## src/rtl/branch_pkg.sv

```systemverilog
// Branch condition op codes and decode helper shared by
// the branch resolve unit and its condition evaluator.
package branch_pkg;

    localparam logic [3:0] OP_LT = 4'b0100;
    localparam logic [3:0] OP_GT = 4'b0101;
    localparam logic [3:0] OP_EQ = 4'b0110;
    localparam logic [3:0] OP_NE = 4'b0111;
    localparam logic [3:0] OP_LE = 4'b1000;
    localparam logic [3:0] OP_GE = 4'b1001;

    function automatic logic is_cmp_op(input logic [3:0] op);
        return (op inside {OP_LT, OP_GT, OP_EQ, OP_NE, OP_LE, OP_GE});
    endfunction

endpackage

```

## src/rtl/branch_resolve_unit_if.sv

```systemverilog
// Instruction bus into the branch resolve unit and the
// registered EX/MEM result coming back out.
interface branch_resolve_unit_if #(
    parameter int WIDTH      = 16,
    parameter int ADDR_WIDTH = 16
);
    logic                  in_valid;
    logic                  branch_en;
    logic                  signed_mode;
    logic [3:0]            op_code;
    logic [WIDTH-1:0]      in1;
    logic [WIDTH-1:0]      in2;
    logic [ADDR_WIDTH-1:0] target_in;
    logic                  out_valid;
    logic                  taken;
    logic [ADDR_WIDTH-1:0] target_out;

    modport master (
        output in_valid, branch_en, signed_mode, op_code,
        output in1, in2, target_in,
        input  out_valid, taken, target_out
    );

    modport slave (
        input  in_valid, branch_en, signed_mode, op_code,
        input  in1, in2, target_in,
        output out_valid, taken, target_out
    );
endinterface

```

## src/rtl/branch_resolve_unit_cond_eval.sv

```systemverilog
// Combinational branch relation on two operands,
// signed or unsigned; non-compare op codes yield 0.
module cond_eval
    import branch_pkg::*;
#(
    parameter int WIDTH = 16
) (
    input  logic [WIDTH-1:0] in1,
    input  logic [WIDTH-1:0] in2,
    input  logic [3:0]       op_code,
    input  logic             signed_mode,
    output logic             cond_now
);
    logic lt;
    logic eq;

    always_comb begin
        eq = (in1 == in2);
        lt = signed_mode ? ($signed(in1) < $signed(in2)) : (in1 < in2);
        case (op_code)
            OP_LT:   cond_now = lt;
            OP_GT:   cond_now = ~lt & ~eq;
            OP_EQ:   cond_now = eq;
            OP_NE:   cond_now = ~eq;
            OP_LE:   cond_now = lt | eq;
            OP_GE:   cond_now = ~lt;
            default: cond_now = 1'b0;
        endcase
    end
endmodule

```

## src/rtl/branch_resolve_unit.sv

```systemverilog
// EX-stage branch resolver: registers taken/target into EX/MEM,
// with sticky condition flag and saturating taken counter.
module branch_resolve_unit
    import branch_pkg::*;
#(
    parameter int WIDTH      = 16,
    parameter int ADDR_WIDTH = 16,
    parameter int CNT_WIDTH  = 8
) (
    input  logic                 clk,
    input  logic                 rst,
    input  logic                 stall,
    input  logic                 flush,
    input  logic                 count_clear,
    branch_resolve_unit_if.slave bus,
    output logic                 cond_flag,
    output logic [CNT_WIDTH-1:0] taken_count
);
    localparam logic [CNT_WIDTH-1:0] CNT_MAX = '1;

    logic                  cond_now;
    logic                  fire;
    logic                  take;
    logic                  out_valid_q, out_valid_d;
    logic                  taken_q, taken_d;
    logic [ADDR_WIDTH-1:0] target_q, target_d;
    logic                  cond_q, cond_d;
    logic [CNT_WIDTH-1:0]  cnt_q, cnt_d;

    cond_eval #(.WIDTH(WIDTH)) u_cond_eval (
        .in1         (bus.in1),
        .in2         (bus.in2),
        .op_code     (bus.op_code),
        .signed_mode (bus.signed_mode),
        .cond_now    (cond_now)
    );

    assign fire = bus.in_valid & ~stall & is_cmp_op(bus.op_code);
    assign take = bus.in_valid & bus.branch_en & cond_now;

    always_comb begin
        out_valid_d = out_valid_q;
        taken_d     = taken_q;
        target_d    = target_q;
        cond_d      = fire ? cond_now : cond_q;
        cnt_d       = cnt_q;
        // flush kills the slot but keeps the last target visible
        if (flush) begin
            out_valid_d = 1'b0;
            taken_d     = 1'b0;
        end else if (!stall) begin
            out_valid_d = bus.in_valid;
            taken_d     = take;
            if (bus.in_valid) target_d = bus.target_in;
        end
        if (count_clear) begin
            cnt_d = '0;
        end else if (!flush && !stall && take && cnt_q != CNT_MAX) begin
            cnt_d = cnt_q + 1'b1;
        end
    end

    always_ff @(posedge clk) begin
        if (rst) begin
            out_valid_q <= 1'b0;
            taken_q     <= 1'b0;
            target_q    <= '0;
            cond_q      <= 1'b0;
            cnt_q       <= '0;
        end else begin
            out_valid_q <= out_valid_d;
            taken_q     <= taken_d;
            target_q    <= target_d;
            cond_q      <= cond_d;
            cnt_q       <= cnt_d;
        end
    end

    assign bus.out_valid  = out_valid_q;
    assign bus.taken      = taken_q;
    assign bus.target_out = target_q;
    assign cond_flag      = cond_q;
    assign taken_count    = cnt_q;
endmodule
```

## src/flat_wrapper.sv

```systemverilog
// flat-port wrapper written by rule: the top's interface ports become plain ports
module branch_resolve_unit_flat import branch_pkg::*;
#(
    parameter int WIDTH      = 16,
    parameter int ADDR_WIDTH = 16,
    parameter int CNT_WIDTH  = 8
)
  (clk, rst, stall, flush, count_clear, cond_flag, taken_count, bus_in_valid, bus_branch_en, bus_signed_mode, bus_op_code, bus_in1, bus_in2, bus_target_in, bus_out_valid, bus_taken, bus_target_out);
  branch_resolve_unit_if #(.WIDTH(WIDTH), .ADDR_WIDTH(ADDR_WIDTH)) bus_i ();
  input  logic clk;
  input  logic rst;
  input  logic stall;
  input  logic flush;
  input  logic count_clear;
  output logic cond_flag;
  output logic [CNT_WIDTH-1:0] taken_count;
  input wire logic [$bits(bus_i.in_valid)-1:0] bus_in_valid;
  input wire logic [$bits(bus_i.branch_en)-1:0] bus_branch_en;
  input wire logic [$bits(bus_i.signed_mode)-1:0] bus_signed_mode;
  input wire logic [$bits(bus_i.op_code)-1:0] bus_op_code;
  input wire logic [$bits(bus_i.in1)-1:0] bus_in1;
  input wire logic [$bits(bus_i.in2)-1:0] bus_in2;
  input wire logic [$bits(bus_i.target_in)-1:0] bus_target_in;
  output wire logic [$bits(bus_i.out_valid)-1:0] bus_out_valid;
  output wire logic [$bits(bus_i.taken)-1:0] bus_taken;
  output wire logic [$bits(bus_i.target_out)-1:0] bus_target_out;
  assign bus_i.in_valid = bus_in_valid;
  assign bus_i.branch_en = bus_branch_en;
  assign bus_i.signed_mode = bus_signed_mode;
  assign bus_i.op_code = bus_op_code;
  assign bus_i.in1 = bus_in1;
  assign bus_i.in2 = bus_in2;
  assign bus_i.target_in = bus_target_in;
  assign bus_out_valid = bus_i.out_valid;
  assign bus_taken = bus_i.taken;
  assign bus_target_out = bus_i.target_out;
  branch_resolve_unit #(.WIDTH(WIDTH), .ADDR_WIDTH(ADDR_WIDTH), .CNT_WIDTH(CNT_WIDTH)) u_core (.clk(clk), .rst(rst), .stall(stall), .flush(flush), .count_clear(count_clear), .bus(bus_i), .cond_flag(cond_flag), .taken_count(taken_count));
endmodule
```

## config.mk

```make
export PLATFORM = asap7
export DESIGN_NAME = branch_resolve_unit_flat
export DESIGN_NICKNAME = d
export VERILOG_FILES = /design/src/rtl/branch_pkg.sv /design/src/rtl/branch_resolve_unit_if.sv /design/src/rtl/branch_resolve_unit_cond_eval.sv /design/src/rtl/branch_resolve_unit.sv /design/src/flat_wrapper.sv
export SDC_FILE = /design/constraint.sdc
export NUM_CORES = 1
export LEC_CHECK = 0
export BUFFER_PORTS_ARGS = -buffer_cell BUFx2_ASAP7_75t_R
export CORE_MARGIN = 1
export CORE_UTILIZATION = 38
export CORNER = BC
export CTS_CLUSTER_DIAMETER = 30
export DETAILED_ROUTE_END_ITERATION = 12
export HOLD_SLACK_MARGIN = 8.0
export PLACE_DENSITY_LB_ADDON = 0.15
export SYNTH_ARGS = -nofsm -noshare
export SYNTH_HDL_FRONTEND = slang
export SYNTH_SLANG_ARGS = --single-unit
```

## constraint.sdc

```tcl
# times in ps, capacitances in fF
create_clock -name clk -period 780 [get_ports clk]
set_clock_uncertainty 20 [all_clocks]
set_input_delay 117 -clock clk [delete_from_list [all_inputs] [get_ports clk]]
set_output_delay 117 -clock clk [all_outputs]
set_load 2 [all_outputs]
```

==> qor.yml <==
status: "finished, final reports clean"
worst-path-buf-inv: 1
required_ps: 789
path_delay_family: "compound AO/OA/AOI/OAI gates"
slew_headroom: 0.6845
hold_path.class: "reg2reg"
period_share: 0.4313
core-area_sq_um: 71.86
cp_slowest_stage_delay_ps: 30
synth-compound-area-share: 0.2865
min_period_ps: 336.5
fill_cells: 436
setup_viol: 0
hold_buffers: 0
cts.sinks: 27
io_buffers: 86
path_max_fanout: 8
synth_seq_area_share: 0.2778
rows: 31
firstDrtPassIters: 2
fp.dieH_um: 10.64
dieArea_sq_um: 113.1
vias: 2377
hpwl_um: 497.3
syn-num-nets: 304
drtIter0Drc: 50
crit_chain: "BUFx2 -> XNOR2x1 -> OA211x2 -> AND4x1 -> AND2x2 -> AO21x2 -> OA21x2 -> AND5x2 -> AO22x2 -> AO31x2 -> AND3x2"
grt_pass1_wl_um: 966
cts_resized: 0
cp-end-kind: "register"
path_clk_slew_ps: 34
n_antenna_cell: 0
ys_types: 35
tightest_slew_ps: 101.0
cts-root-buf: "BUFx2"
cts_buffer_depth: 2
fp.dieW_um: 10.64
irDropWorstVdd_mv: 0.6858
drc_errors: 0
regArea_sq_um: 7.873
ys_ff_latch: 27
yosys.area_share.simple: 0.2371
drive_gt1_frac: 0.4771
overflow: 0
final_nets: 388
numCtsBuffers: 3
cp_slowest_cell: "AO22x2"
dp.cells: 385
final_util: 0.5050
multi_input_comb_area_sq_um: 17.35
grt_max_degree: 22
ioPinCount: 87
setup_tns_ps: 0
htree_levels: 1
max_freq_mhz: 2972
synth_xor_area_frac: 0.06996
power_density_nw_per_um2: 3386
ant_nets: 0
viasPerCell: 6.111
grt_pass1_vias: 2378
grtUsageTotal: 0.06483
post_drt_wl_per_cell_um: 1.553
hold_viol: 0
synthAdderAreaFrac: 0.01852
syn_avg_cell_area_sq_um: 0.1162
rsz0062_at_grt: "false"
start_util: 0.3944
finalNonFillerCells: 389
routed_wirelength_um: 604
clock_latency_ps: 38
leakage_nw: 22.59
critical_path_arrival_ps: 346
gp_congestion: 0.5128
yosysWarnings: 1
maxSlewViolCount: 0
cts_tree: "done"
syn_inst: 244
syn_to_final_growth_pct: 28.03
cp-start-kind: "primary input"
cts_setup_buffers: 0
syn_area_sq_um: 28.34
drv_cap: 0
synth_comb_area_leader: "compound AO/OA/AOI/OAI gates"
path_class: "in2reg"
[cell type report]
class	instances	share of cell area
Timing Repair Buffer	86	0.1728
Clock buffer	4	0.01245
Multi-Input combinational cell	152	0.4781
Inverter	58	0.06991
Tap cell	62	0.04982
Sequential cell	27	0.2170
[path summary, 6_finish.rpt]
path | from | endpoint | slack (ps) | cells after the start
setup / recovery | bus_in2[10] | u_core.taken_count[3] | 444 | 11
hold / removal | u_core.taken_count[7] | u_core.taken_count[7] | 24 | 1
setup reg to reg | u_core.taken_count[0] | u_core.taken_count[2] | 514 | 8
hold reg to reg | u_core.taken_count[7] | u_core.taken_count[7] | 24 | 1
[kinds of logic after synthesis]
| logic type | after synthesis |
|---|---|
| XOR/XNOR | 12 |
| adder cells (fa/ha/maj) | 4 |
| flip-flops | 27 |
| AND/OR/NAND/NOR | 69 |
| AO/OA/AOI/OAI | 67 |
| buffers and inverters | 65 |
[sequential cells by signal (all words and copies together), names as in the netlist]
register               count
u_core.bus.target_out     16
u_core.bus.taken           1
u_core.taken_count         8
u_core.cond_flag           1
u_core.bus.out_valid       1
[synthesized netlist by cell type]
library cell,n,share of area
XNOR2x2,6,0.034
AND5x2,1,0.010
XOR2x1,1,0.0062
AOI22x1,2,0.010
NOR3x1,1,0.0057
OR5x1,4,0.016
OAI21x1,2,0.0082
AND4x1,4,0.014
NOR2x1,7,0.022
AND3x1,8,0.025
AO21x1,19,0.059
DFFHQNx1,27,0.28
OA21x2,5,0.018
XNOR2x1,3,0.019
AND2x2,10,0.031
INVx1,58,0.090
AO22x1,3,0.014
OR2x2,4,0.012
AND5x1,1,0.0041
AO22x2,1,0.0051
AO31x2,5,0.041
OAI22x1,2,0.010
OR3x1,6,0.019
NAND2x1,9,0.028
OA211x2,21,0.086
MAJx2,4,0.019
AND3x2,6,0.022
OR4x1,8,0.029
AO221x1,2,0.010
BUFx2,6,0.015
AOI21x1,2,0.0082
BUFx6f,1,0.0051
AO21x2,1,0.0036
XOR2x2,2,0.011
AOI211x1,2,0.012
[cells in the final DEF, fill, tap and decap left out, types with 2 or more instances in the layout]
| cell type | count |
|---|---|
| BUFx2 | 89 |
| INVx1 | 58 |
| DFFHQNx1 | 27 |
| OA211x2 | 21 |
| AO21x1 | 19 |
| AND2x2 | 10 |
| NAND2x1 | 9 |
| AND3x1 | 8 |
| OR4x1 | 8 |
| NOR2x1 | 7 |
| OR3x1 | 6 |
| XNOR2x2 | 6 |
| AND3x2 | 6 |
| OA21x2 | 5 |
| AO31x2 | 5 |
| OR2x2 | 4 |
| AND4x1 | 4 |
| MAJx2 | 4 |
| OR5x1 | 4 |
| XNOR2x1 | 3 |
| AO22x1 | 3 |
| XOR2x2 | 2 |
| AOI211x1 | 2 |
| AOI21x1 | 2 |
| AO221x1 | 2 |
| OAI21x1 | 2 |
| OAI22x1 | 2 |
| AOI22x1 | 2 |
[report_power, final]
part / internal [W] / switching, W / total [W]
combinational: 0.0000199 / 0.0000179 / 0.0000378
clock: 0.0000141 / 0.0000163 / 0.0000304
sequential: 0.0000542 / 0.000000500 / 0.0000547
[per-stage QoR]
step	setup slack [ps]	area (sq um)	total power, W	hold slack (ps)
2_1_floorplan	419.4	28.34	0.00008236	18.77
3_3_place_gp	400.2	35.84	0.00009443	21.71
3_5_place_dp	399.2	35.84	0.00009462	21.85
4_1_cts	444.5	36.29	0.0001236	23.35
5_1_grt	438.7	36.29	0.0001265	26.16
6_report	443.6	36.29	0.0001229	23.64
[layer usage]
layer / wire length, um / track usage
M7: 0 / 0
M6: 0 / 0
M5: 43 / 0.03001
M4: 63 / 0.02957
M3: 275 / 0.1286
M2: 221 / 0.1291
No activity file was read; power rests on OpenSTA's default activity.
